==> config.mk <==
export PLATFORM = asap7
export DESIGN_NAME = demux_1to4_16bit_reg
export DESIGN_NICKNAME = d
export VERILOG_FILES = /design/src/rtl/demux_1to4_16bit_reg_pkg.sv /design/src/rtl/demux_slot.sv /design/src/rtl/demux_1to4_16bit_reg.sv
export SDC_FILE = /design/constraint.sdc
export NUM_CORES = 1
export LEC_CHECK = 0
export BUFFER_PORTS_ARGS = -buffer_cell BUFx2_ASAP7_75t_R
export CORE_ASPECT_RATIO = 0.8
export CORE_MARGIN = 1
export CORE_UTILIZATION = 54
export CORNER = TC
export DETAILED_ROUTE_END_ITERATION = 8
export GPL_ROUTABILITY_DRIVEN = 1
export PLACE_DENSITY_LB_ADDON = 0.3
export REMOVE_ABC_BUFFERS = 1
export SLEW_MARGIN = 0
export SYNTH_ARGS = -nofsm -noshare
export SYNTH_HDL_FRONTEND = slang
export SYNTH_HIERARCHICAL = 1
export SYNTH_MINIMUM_KEEP_SIZE = 0
export SYNTH_SLANG_ARGS = --single-unit
==> constraint.sdc <==
# times in ps, capacitances in fF
create_clock -name clk -period 435 [get_ports clk]
set_input_delay 43.5 -clock clk [delete_from_list [all_inputs] [get_ports clk]]
set_output_delay 43.5 -clock clk [all_outputs]
set_load 1 [all_outputs]
==> src/rtl/demux_1to4_16bit_reg_pkg.sv <==
`default_nettype none
// ============================================================================
// Module      : demux_1to4_16bit_reg_pkg
// Description : Shared constants and the select decoder for the 1-to-4 demux.
// Revision    : 1.0 - initial release
// ============================================================================
package demux_1to4_16bit_reg_pkg;

  localparam int WIDTH = 16;
  localparam int NCH   = 4;

  localparam logic [1:0] CH0      = 2'd0;
  localparam logic [1:0] CH1      = 2'd1;
  localparam logic [1:0] CH2      = 2'd2;
  localparam logic [1:0] CH3      = 2'd3;
  localparam logic [1:0] RR_RESET = 2'd0;

  function automatic logic [NCH-1:0] sel_onehot(input logic [1:0] sel);
    return 4'b0001 << sel;
  endfunction

endpackage : demux_1to4_16bit_reg_pkg
`default_nettype wire

==> src/rtl/demux_slot.sv <==
`default_nettype none
// ============================================================================
// Module      : demux_slot
// Description : One-entry output holding slot with valid/ready drain.
// Revision    : 1.0 - initial release
// ============================================================================
module demux_slot
  import demux_1to4_16bit_reg_pkg::*;
#(
  parameter int DW = WIDTH
) (
  input  logic          clk,
  input  logic          rst_n,
  input  logic          load,
  input  logic [DW-1:0] d,
  input  logic          out_ready,
  output logic [DW-1:0] q,
  output logic          valid
);

  logic [DW-1:0] r_q;
  logic          r_valid;

  // A load wins over a drain, so a word can pass through every cycle.
  always_ff @(posedge clk) begin
    if (!rst_n) begin
      r_q     <= '0;
      r_valid <= 1'b0;
    end else if (load) begin
      r_q     <= d;
      r_valid <= 1'b1;
    end else if (r_valid && out_ready) begin
      r_valid <= 1'b0;
    end
  end

  assign q     = r_q;
  assign valid = r_valid;

endmodule : demux_slot
`default_nettype wire

==> src/rtl/demux_1to4_16bit_reg.sv <==
`default_nettype none
// ============================================================================
// Module      : demux_1to4_16bit_reg
// Description : Registered 1-to-4 16-bit demux, explicit or round-robin routing.
// Revision    : 1.0 - initial release
// ============================================================================
module demux_1to4_16bit_reg
  import demux_1to4_16bit_reg_pkg::*;
#(
  parameter int DW  = WIDTH,
  parameter int NC  = NCH
) (
  input  logic          clk,
  input  logic          rst_n,
  input  logic [1:0]    S,
  input  logic          rr_en,
  input  logic [DW-1:0] in_data,
  input  logic          in_valid,
  output logic          in_ready,
  output logic [DW-1:0] out_data0,
  output logic [DW-1:0] out_data1,
  output logic [DW-1:0] out_data2,
  output logic [DW-1:0] out_data3,
  output logic [NC-1:0] out_valid,
  input  logic [NC-1:0] out_ready,
  output logic [1:0]    rr_ptr
);

  logic [1:0]    r_rr_ptr;
  logic [1:0]    w_sel;
  logic [NC-1:0] w_onehot;
  logic          w_accept;
  logic [DW-1:0] w_q [NC];
  logic [NC-1:0] w_valid;

  assign w_sel    = rr_en ? r_rr_ptr : S;
  assign w_onehot = sel_onehot(w_sel);

  // The selected slot may accept when empty or when it is draining this cycle.
  assign in_ready = rst_n & (~w_valid[w_sel] | out_ready[w_sel]);
  assign w_accept = in_valid & in_ready;

  always_ff @(posedge clk) begin
    if (!rst_n) begin
      r_rr_ptr <= RR_RESET;
    end else if (w_accept && rr_en) begin
      r_rr_ptr <= r_rr_ptr + 2'd1;
    end
  end

  generate
    for (genvar k = 0; k < NC; k++) begin : g_slot
      demux_slot #(.DW(DW)) u_slot (
        .clk       (clk),
        .rst_n     (rst_n),
        .load      (w_accept & w_onehot[k]),
        .d         (in_data),
        .out_ready (out_ready[k]),
        .q         (w_q[k]),
        .valid     (w_valid[k])
      );
    end
  endgenerate

  assign out_data0 = w_q[CH0];
  assign out_data1 = w_q[CH1];
  assign out_data2 = w_q[CH2];
  assign out_data3 = w_q[CH3];
  assign out_valid = w_valid;
  assign rr_ptr    = r_rr_ptr;

endmodule : demux_1to4_16bit_reg
`default_nettype wire

Word-level counts from Yosys, hierarchy flattened
Cells that the tools add are included.

Output and inout bits: 71. Bits of input ports: 26. Register bits after elaboration: 70.

Shifts and indexed selects: 1. Mux-type cells: 13. Bitwise operators: 8. Reduce and logical (&&, ||, !) cells: 9. Add/sub/neg operators: 1. Order comparisons: 1.

Operators by type and width (number): $mux 1 (10); $reduce_bool 2->1 (4); $and 1x1->1 (6); $logic_and 1x1->1 (5); $bmux 1 s2 (2); $shl 1x2->4 const A (1); $lt 2x3->1 const B (1); $add 2x1->2 const B (1); $mux 2 (1); $not 1->1 (1); $or 1x1->1 (1).

Depth between registers and ports, before layout
Gate-level depths: netlist (run 1).

Depth in word-level cells: 9. Mapped depth: 10. Mapped depth without buffers: 8.

Hierarchy
Netlist (run 1), hierarchy kept.

By module, submodules not included: demux_slot (cells an instance 89, instances 4, area an instance 11.227 um2, sequential area each 4.957 um2); demux_1to4_16bit_reg (cells an instance 41, instances 1, area an instance 4.593 um2, sequential area each 0.583 um2).

Worst setup path after synthesis (run 1)
No wires, ideal clock.

Path kind: register to register. Start point: register r_rr_ptr[0] (netlist: rr_ptr[0]). End point: register g_slot[0].u_slot.r_q[10]. Stages on the path, launching flop included: 11. Buffers on the path: 2. Data arrival time: 313.2 ps. Period minus slack after synthesis: 330.8 ps. Setup time: 17.5 ps. Data required time: 417.5 ps. Setup slack: 104.2 ps. Cell sequence: DFFHQNx1 > INVx4 > AND2x2 > OA211x2 > OAI21x1 > AND3x1 > BUFx6f > AND4x2 > BUFx6f > AND2x2 > OA21x2.

Longest elaborated chain between the ends: 8. Elaborated cells on any way between the ends: 11. Classes of those cells: shift (1); mux (5); bitwise (5).

RTL lines: start: declaration (line demux_1to4_16bit_reg.sv:29) `logic [1:0] r_rr_ptr;`; start signal: assignment (line demux_1to4_16bit_reg.sv:47) `r_rr_ptr <= r_rr_ptr + 2'd1;`; $mux 2 (*) (line demux_1to4_16bit_reg.sv:36) `assign w_sel = rr_en ? r_rr_ptr : S;`; $bmux 1 s2 (line demux_1to4_16bit_reg.sv:40) `assign in_ready = rst_n & (~w_valid[w_sel] | out_ready[w_sel]);`; $mux 1 (not written as such) (line demux_1to4_16bit_reg.sv:40); $not 1->1 (line demux_1to4_16bit_reg.sv:40); $or 1x1->1 (*) (line demux_1to4_16bit_reg.sv:40); $and 1x1->1 (*) (line demux_1to4_16bit_reg.sv:40); via in_ready (line demux_1to4_16bit_reg.sv:19) `output logic in_ready,`; $and 1x1->1 (*) (line demux_1to4_16bit_reg.sv:41) `assign w_accept = in_valid & in_ready;`; $and 1x1->1 (*) (line demux_1to4_16bit_reg.sv:56) `.load (w_accept & w_onehot[k]),`; end signal: assignment (line demux_slot.sv:27) `r_q <= '0;`; end signal: assignment (line demux_slot.sv:30) `r_q <= d;`; end: declaration (line demux_slot.sv:21) `logic [DW-1:0] r_q;`.

Mark *: on every way through the listed nets, which the timed path passes. The rest lies on a longest branch. The select of a mux whose other input is x is not followed. A chain may end at the register's enable or synchronous reset.

Worst setup path in the final report (run 1)
Start point: register r_rr_ptr[0] (netlist: rr_ptr[0]). End point: register g_slot[3].u_slot.r_q[15].

Longest elaborated chain between the ends: 8. Elaborated cells on any way between the ends: 11. Classes of those cells: shift (1); mux (5); bitwise (5).

RTL lines (line): $mux 2 (*) (demux_1to4_16bit_reg.sv:36); $bmux 1 s2 (demux_1to4_16bit_reg.sv:40); $mux 1 (not written as such) (demux_1to4_16bit_reg.sv:40); $not 1->1 (demux_1to4_16bit_reg.sv:40); $or 1x1->1 (demux_1to4_16bit_reg.sv:40); $and 1x1->1 (demux_1to4_16bit_reg.sv:40); $and 1x1->1 (demux_1to4_16bit_reg.sv:41); $and 1x1->1 (*) (demux_1to4_16bit_reg.sv:56); end signal: assignment (demux_slot.sv:27); end signal: assignment (demux_slot.sv:30); end: declaration (demux_slot.sv:21).

Mark *: on every way between the ends. The rest lies on a longest branch, timed or not. The select of a mux whose other input is x is not followed.

==> results.yml, run 1 <==
cells_and_area:
  finish.net_count: 516
  final_antenna_diode_count: 0
  seq_area_um2: 20.4
  layoutNonFillerInstCount: 555
  drive_gt1_share_pct: 54.2
  final.fill_count: 502
  area_of_the_multi_input_gates_um2: 22.7
  layout-area-overhead-vs-synth_pct: 15.7
timing:
  timing.final.ws_setup_ps: 69.7
  tightest_slew_ps: 163
  report.final.slew_viol_count: 0
  setup-tns-final_ps: 0
  final_period_minus_worst_setup_slack_ps: 365
  timing_hold_violations_final: 0
  fin_crit_sh_pct: 84.0
  setup_violations_final: 0
  setup_repair_after_global_routing_missed_its_margin: "false"
  clock_skew_ps: 3.76
  finalHoldWorstSlack_ps: 13.4
  slew_headroom_pct: 49.2
  achievable-frequency_ghz: 2.74
logic_synthesis:
  synth_sequential_area_ratio_pct: 41.2
  synth_area_per_cell_um2: 0.125
  ys.warnings.count: 36
  yosys_register_bits: 70
  syn_area_um2: 49.5
  synth_unique_cells: 23
  synth_ff_type: "DFFHQNx1_ASAP7_75t_R"
  synthArstFlopShare_pct: 0
  synthesis.instances: 397
clock_tree:
  cts_inserted_buffers: 9
  root_buffer: "BUFx4_ASAP7_75t_R"
  cts.reportedPaths.clkPinSlew_ps: 21
  cts.repair_timing.setup_buffer_count: 0
  post_cts.resized_instances: 0
  cts.sink_count: 70
  holdBufCountCts: 0
  tritoncts_clock_tree: "done"
  cts_max_level: 3
  clk-insertion-delay-late_ps: 61
  clockBufferDepth: 2
setup_path:
  critical_path.startpoint_type: "register"
  critical_path.startpoint: "rr_ptr[0]"
  worst-path-max-fanout: 33
  crit_type: "register to register"
  timing.critical_path.arrival_ps: 414
  timing.critical_path.max_delay_family: "simple AND/OR/NAND/NOR gates"
  required_ps: 483
  maximum_cell_stage_delay_along_the_critical_path_ps: 62
  critPathCaptureType: "register"
  slowest_stage: "DFFHQNx1_ASAP7_75t_R"
  cp_cell_sequence: "INVx4 > AND2x2 > OA211x2 > OAI21x1 > AND3x1 > AND4x2 > BUFx3 > AND2x4 > OA21x2"
  critical_path.n_buffers_inverters: 2
  worstReg2RegStart: "rr_ptr[0]"
run:
  cap_viol_max_count: 0
detailed_routing:
  avgRoutedWirePerCell_um: 1.56
  route.layer.m2.wl_um: 356
  routed_via_density: 5.91
  first_pass_iters: 3
  detail_route.drc_violations: 0
  totalWireLength_um: 864
  detailroute.wirelength.m3_um: 373
  ant_nets: 0
  drt-initial-drc-count: 28
  route.vias.total: 3278
  m4_wirelength_from_detailed_routing_um: 88
placement:
  place_worst_setup_slack_ps: 63.9
  dp.final_hpwl_um: 633
  place.gp.congestion: 0.541
  cell_count_after_placement: 541
  buffer_ports.inserted: 96
power_and_ir_drop:
  ir_drop_uv: 2660
  powerDensity_nw_per_um2: 6110
  finalPower_mw: 0.350
  power.static_leakage_nw: 62.9
die:
  floorplan.die.width_um: 12.7
  die_y_um: 10.6
  fp.coreArea_um2: 89.0
  dieArea_um2: 134
  initial_core_util_pct: 55.6
  num_io_pins: 97
  placement_rows: 31
grt:
  grtUsageTotal_pct: 8.00
  pin_count_of_the_biggest_net_entering_global_routing: 63
  number_of_global_route_vias_before_repair: 3207
  first_pass_grt_wire_length_um: 1410
  globalRouteOverflowTotal: 0
min_path:
  worstHoldPathType: "input pin to register"
  timing.hold.worst.start: "out_ready[0]"
run_status:
  run_status: "complete, no violations"
## worst min-delay path, delay by kind of cell
family	cells	cell delay [ps]
AOI/OAI and AO/OA	1	22
buffers and inverters	1	15
and+or+nand+nor	1	8
## metal layers
metal	up-vias	track usage [%]	part of all wire (%)
M1	1385	-	-
M2	1674	17.1	41
M3	159	14.6	43
M4	60	4.74	10
M5	0	3.02	5.3
M6	0	0	0
M7	-	0	0
## layout by cell type (no fill, tap or decap), types with 2 or more instances in the layout
master,synthesis,layout
AO31x2_ASAP7_75t_R,2,2
INVx2_ASAP7_75t_R,2,2
BUFx2_ASAP7_75t_R,0,98
AND2x2_ASAP7_75t_R,55,55
OA211x2_ASAP7_75t_R,2,2
NOR2x1_ASAP7_75t_R,68,68
AND4x2_ASAP7_75t_R,5,5
AND3x1_ASAP7_75t_R,5,5
OAI21x1_ASAP7_75t_R,2,2
BUFx4_ASAP7_75t_R,0,9
AND2x4_ASAP7_75t_R,13,13
NAND2x1_ASAP7_75t_R,3,3
BUFx3_ASAP7_75t_R,8,6
BUFx4f_ASAP7_75t_R,0,2
DFFHQNx1_ASAP7_75t_R,70,70
OA21x2_ASAP7_75t_R,70,70
INVx1_ASAP7_75t_R,72,72
## registers in the layout, indices dropped and copies added (netlist names)
signal and count:
g_slot.u_slot/q 64, rr_ptr 2, g_slot.u_slot/valid 4
## metrics by stage
stage	instance area [um2]	utilization [%]
detailed placement	55.9	62.8
finish	57.3	64.3
CTS	57.3	64.3
floorplan	46.4	-
global placement	55.9	62.8
global route	57.3	64.3
## cells by family (layout without fill, tap and decap cells)
group	after synthesis	after routing	share of synthesized area [%]
AND/OR/NAND/NOR	153	153	29.1
buffers and inverters	96	192	13.0
AO/OA/AOI/OAI	78	78	16.7
flip-flops	70	70	41.2
## final timing paths
kind                       endpoint  slack, ps  cells past startpoint
max          g_slot[3].u_slot/q[15]         70                      9
min          g_slot[0].u_slot/valid         13                      3
max reg2reg  g_slot[3].u_slot/q[15]         70                      9
min reg2reg   g_slot[2].u_slot/q[8]         72                      2
## cell usage after synthesis, drive strengths merged, types with 2 or more instances
cell,count,area [um2]
AND4,6,0.685
AO31,2,0.467
DFFHQN,70,20.4
AND3,5,0.437
NOR2,68,5.95
AND2,68,6.71
BUF,21,3.06
NAND2,3,0.262
OA211,2,0.233
OA21,70,7.14
OAI21,2,0.233
INV,75,3.35
## where the power goes
part,total (mW),leakage [nW],internal (mW),switching (mW)
sequential,0.199,15.4,0.196,0.00317
combinational,0.0380,45.9,0.0180,0.0199
clock,0.113,1.56,0.0510,0.0618
## final cells by class
cell class                      instances  area share [%]
Clock buffer                           13            2.27
Clock inverter                          1           0.127
Inverter                               75            5.85
Multi-Input combinational cell        231            39.6
Sequential cell                        70            35.6
Tap cell                               62            3.16
Timing Repair Buffer                  103            13.4
Power figures use the tool's default switching activity.
==> run 2, diff against run 1 <==
--- a/config.mk
+++ b/config.mk
@@ -5,10 +5,11 @@
 export SDC_FILE = /design/constraint.sdc
 export NUM_CORES = 1
 export LEC_CHECK = 0
+export ABC_AREA = 1
 export BUFFER_PORTS_ARGS = -buffer_cell BUFx2_ASAP7_75t_R
 export CORE_ASPECT_RATIO = 0.8
 export CORE_MARGIN = 1
-export CORE_UTILIZATION = 54
+export CORE_UTILIZATION = 50
 export CORNER = TC
 export DETAILED_ROUTE_END_ITERATION = 8
 export GPL_ROUTABILITY_DRIVEN = 1
==> constraint.sdc (replaced) <==
# times in ps, capacitances in fF
create_clock -name clk -period 330 [get_ports clk]
set_input_delay 33 -clock clk [delete_from_list [all_inputs] [get_ports clk]]
set_output_delay 33 -clock clk [all_outputs]
set_load 1 [all_outputs]
==> results.yml, run 2 <==
detailed_routing:
  avgRoutedWirePerCell_um: 1.68
  ant_nets: 0
  detail_route.drc_violations: 0
  route.vias.total: 3728
  drt-initial-drc-count: 29
  routed_via_density: 5.89
  first_pass_iters: 4
  totalWireLength_um: 1060
cells_and_area:
  largest_reg_flops: 64
  layout-area-overhead-vs-synth_pct: 18.1
  layoutNonFillerInstCount: 633
  drive_gt1_share_pct: 42.8
  final.fill_count: 600
  area_of_the_multi_input_gates_um2: 29.2
  finish.net_count: 586
  final_antenna_diode_count: 0
  layout.core_utilization_pct: 60.8
  postLayoutCellArea_um2: 69.5
  seq_area_um2: 20.4
  most-common-layout-cells: "BUFx2_ASAP7_75t_R, INVx1_ASAP7_75t_R, NOR2x2_ASAP7_75t_R"
  mostFrequentLayoutCell: "BUFx2_ASAP7_75t_R"
die:
  dieArea_um2: 165
  num_io_pins: 97
  fp.coreArea_um2: 114
  die_y_um: 11.7
  initial_core_util_pct: 51.5
  floorplan.die.width_um: 14.1
  placement_rows: 35
setup_path:
  critical_path.startpoint: "rr_ptr[0]"
  crit_type: "register to register"
  timing.critical_path.arrival_ps: 379
  maximum_cell_stage_delay_along_the_critical_path_ps: 60
  path_common_cell: "NOR2x1_ASAP7_75t_R"
  timing.critical_path.max_delay_family: "simple AND/OR/NAND/NOR gates"
  slowest_stage: "DFFHQNx1_ASAP7_75t_R"
  cp_cell_sequence: "BUFx3 > NOR2x2 > OAI21x1 > AOI21x1 > NOR2x1 > OAI21x1 > NOR2x2 > AND3x2 > BUFx6f > INVx11 > NOR2x1 > NOR2x1"
  critPathCaptureType: "register"
  critical_path.startpoint_type: "register"
  worstReg2RegStart: "rr_ptr[0]"
  worst-path-max-fanout: 17
  critical_path.n_buffers_inverters: 3
  required_ps: 387
timing:
  final_period_minus_worst_setup_slack_ps: 322
  timing.final.ws_setup_ps: 7.67
  setup_violations_final: 0
  setup-tns-final_ps: 0
  clock_skew_ps: 4.17
  report.final.slew_viol_count: 0
  tightest_slew_ps: 154
  timing_hold_violations_final: 0
  slew_headroom_pct: 51.9
  finalHoldWorstSlack_ps: 1.43
  setup_repair_after_global_routing_missed_its_margin: "true"
  achievable-frequency_ghz: 3.10
  fin_crit_sh_pct: 97.7
logic_synthesis:
  synthArstFlopShare_pct: 0
  netlist.top_cell.by_area: "DFFHQNx1_ASAP7_75t_R"
  area_share_of_the_leading_cell_type_in_the_synthesized_netlist_pct: 34.7
  synth_unique_cells: 18
  yosys_register_bits: 70
  synthesis.instances: 432
  synth_sequential_area_ratio_pct: 34.7
  syn_area_um2: 58.9
  synth_ff_type: "DFFHQNx1_ASAP7_75t_R"
  yosysMostFrequentCell: "INVx1_ASAP7_75t_R"
  ys.warnings.count: 36
  synth.top_cells.by_count: "INVx1_ASAP7_75t_R, NOR2x2_ASAP7_75t_R, OAI21x1_ASAP7_75t_R"
  synth_area_per_cell_um2: 0.136
  yosys-top-cells-area: "DFFHQNx1_ASAP7_75t_R, NOR2x2_ASAP7_75t_R, OAI21x1_ASAP7_75t_R, NOR2x1_ASAP7_75t_R, INVx1_ASAP7_75t_R"
grt:
  first_pass_grt_wire_length_um: 1720
  globalRouteOverflowTotal: 0
  number_of_global_route_vias_before_repair: 3617
  grtUsageTotal_pct: 8.24
  pin_count_of_the_biggest_net_entering_global_routing: 31
placement:
  dp.final_hpwl_um: 818
  cell_count_after_placement: 603
  place_worst_setup_slack_ps: -7.16
  place.gp.congestion: 0.528
  place_area_um2: 66.3
  buffer_ports.inserted: 96
clock_tree:
  cts_inserted_buffers: 9
  cts.reportedPaths.clkPinSlew_ps: 22
  cts_max_level: 3
  tritoncts_clock_tree: "done"
  root_buffer: "BUFx4_ASAP7_75t_R"
  cts.sink_count: 70
  clockBufferDepth: 2
  clk-insertion-delay-late_ps: 62
min_path:
  timing.hold.worst.start: "out_ready[1]"
  worstHoldPathType: "input pin to register"
power_and_ir_drop:
  combinational_fraction_of_design_power_pct: 19.6
  ir_drop_uv: 2670
  total_switching_power_mw: 0.150
  clockPowerShare_pct: 29.1
  cellInternalPower_mw: 0.369
  power.static_leakage_nw: 69.4
  share_seq_of_total_power_pct: 51.4
  finalPower_mw: 0.519
  netSwitchingFraction_pct: 28.9
  powerDensity_nw_per_um2: 7460
run_status:
  run_status: "complete, no violations"
run:
  cap_viol_max_count: 0
==> run 2: cell count changes in the layout (fill, tap and decap cells not counted), moves of 11 or more <==
cell,delta
NOR2x2_ASAP7_75t_R,+79
OA21x2_ASAP7_75t_R,-70
OAI21x1_ASAP7_75t_R,+70
AND2x2_ASAP7_75t_R,-55
BUFx3_ASAP7_75t_R,+17
INVx1_ASAP7_75t_R,+17
AND2x4_ASAP7_75t_R,-13
AOI21x1_ASAP7_75t_R,+13
NOR2x1_ASAP7_75t_R,-11
==> run 2: power groups by stage <==
stage	sequential [mW]	clock, mW	combinational, mW
2_1_floorplan	0.277	0	0.0534
3_3_place_gp	0.277	0	0.0961
3_5_place_dp	0.277	0	0.0968
4_1_cts	0.267	0.153	0.0988
5_1_grt	0.267	0.161	0.107
6_report	0.267	0.151	0.101
==> run 2: final cells by class <==
cell class	count	share of cell area, %
Clock buffer	13	1.87
Clock inverter	1	0.105
Inverter	96	7.01
Multi-Input combinational cell	245	42.0
Sequential cell	70	29.4
Tap cell	70	2.94
Timing Repair Buffer	138	16.7
==> run 2: layer usage <==
layer	up-vias	wire length, um	track usage, %	share of wire [%]
M3	171	466	14.8	44
M7	-	0	0	0
M4	54	111	4.31	10
M1	1534	-	-	-
M6	0	0	0	0
M2	1969	433	18.8	41
M5	0	50	2.78	4.7
==> run 2: kinds of logic (layout without fill, tap and decap cells) <==
| kind of cell | Yosys count | after routing | synth area share (%) |
|---|---|---|---|
| AND/OR/NAND/NOR | 157 | 157 | 31.8 |
| buffers and inverters | 117 | 248 | 16.0 |
| AO/OA/AOI/OAI | 87 | 87 | 17.2 |
| flip-flops | 70 | 70 | 34.7 |
| XOR/XNOR | 1 | 1 | 0.272 |
==> run 2: tightest hold or removal path, delay by kind of cell <==
family / cells / cell delay, ps
buffers and inverters: 2 / 25
AOI/OAI and AO/OA: 1 / 9
and+or+nand+nor: 1 / 11
==> run 2: what timing repair did <==
item / in CTS / in global routing
cloned: 0 / 0
setup endpoints to repair: 1 / 57
endpoints found under the hold margin: 18 / 1
resized for setup: 1 / 8
hold buffers: 8 / 1
setup buffers: 0 / 7
pin swaps: 1 / 7
==> run 2: path summary, 6_finish.rpt <==
check                                         endpoint  slack [ps]  cells past startpoint
worst max register to register   g_slot[0].u_slot/q[0]           8                     12
worst max-delay path             g_slot[0].u_slot/q[0]           8                     12
worst min register to register  g_slot[3].u_slot/q[15]          67                      3
worst min-delay path            g_slot[1].u_slot/valid           1                      4
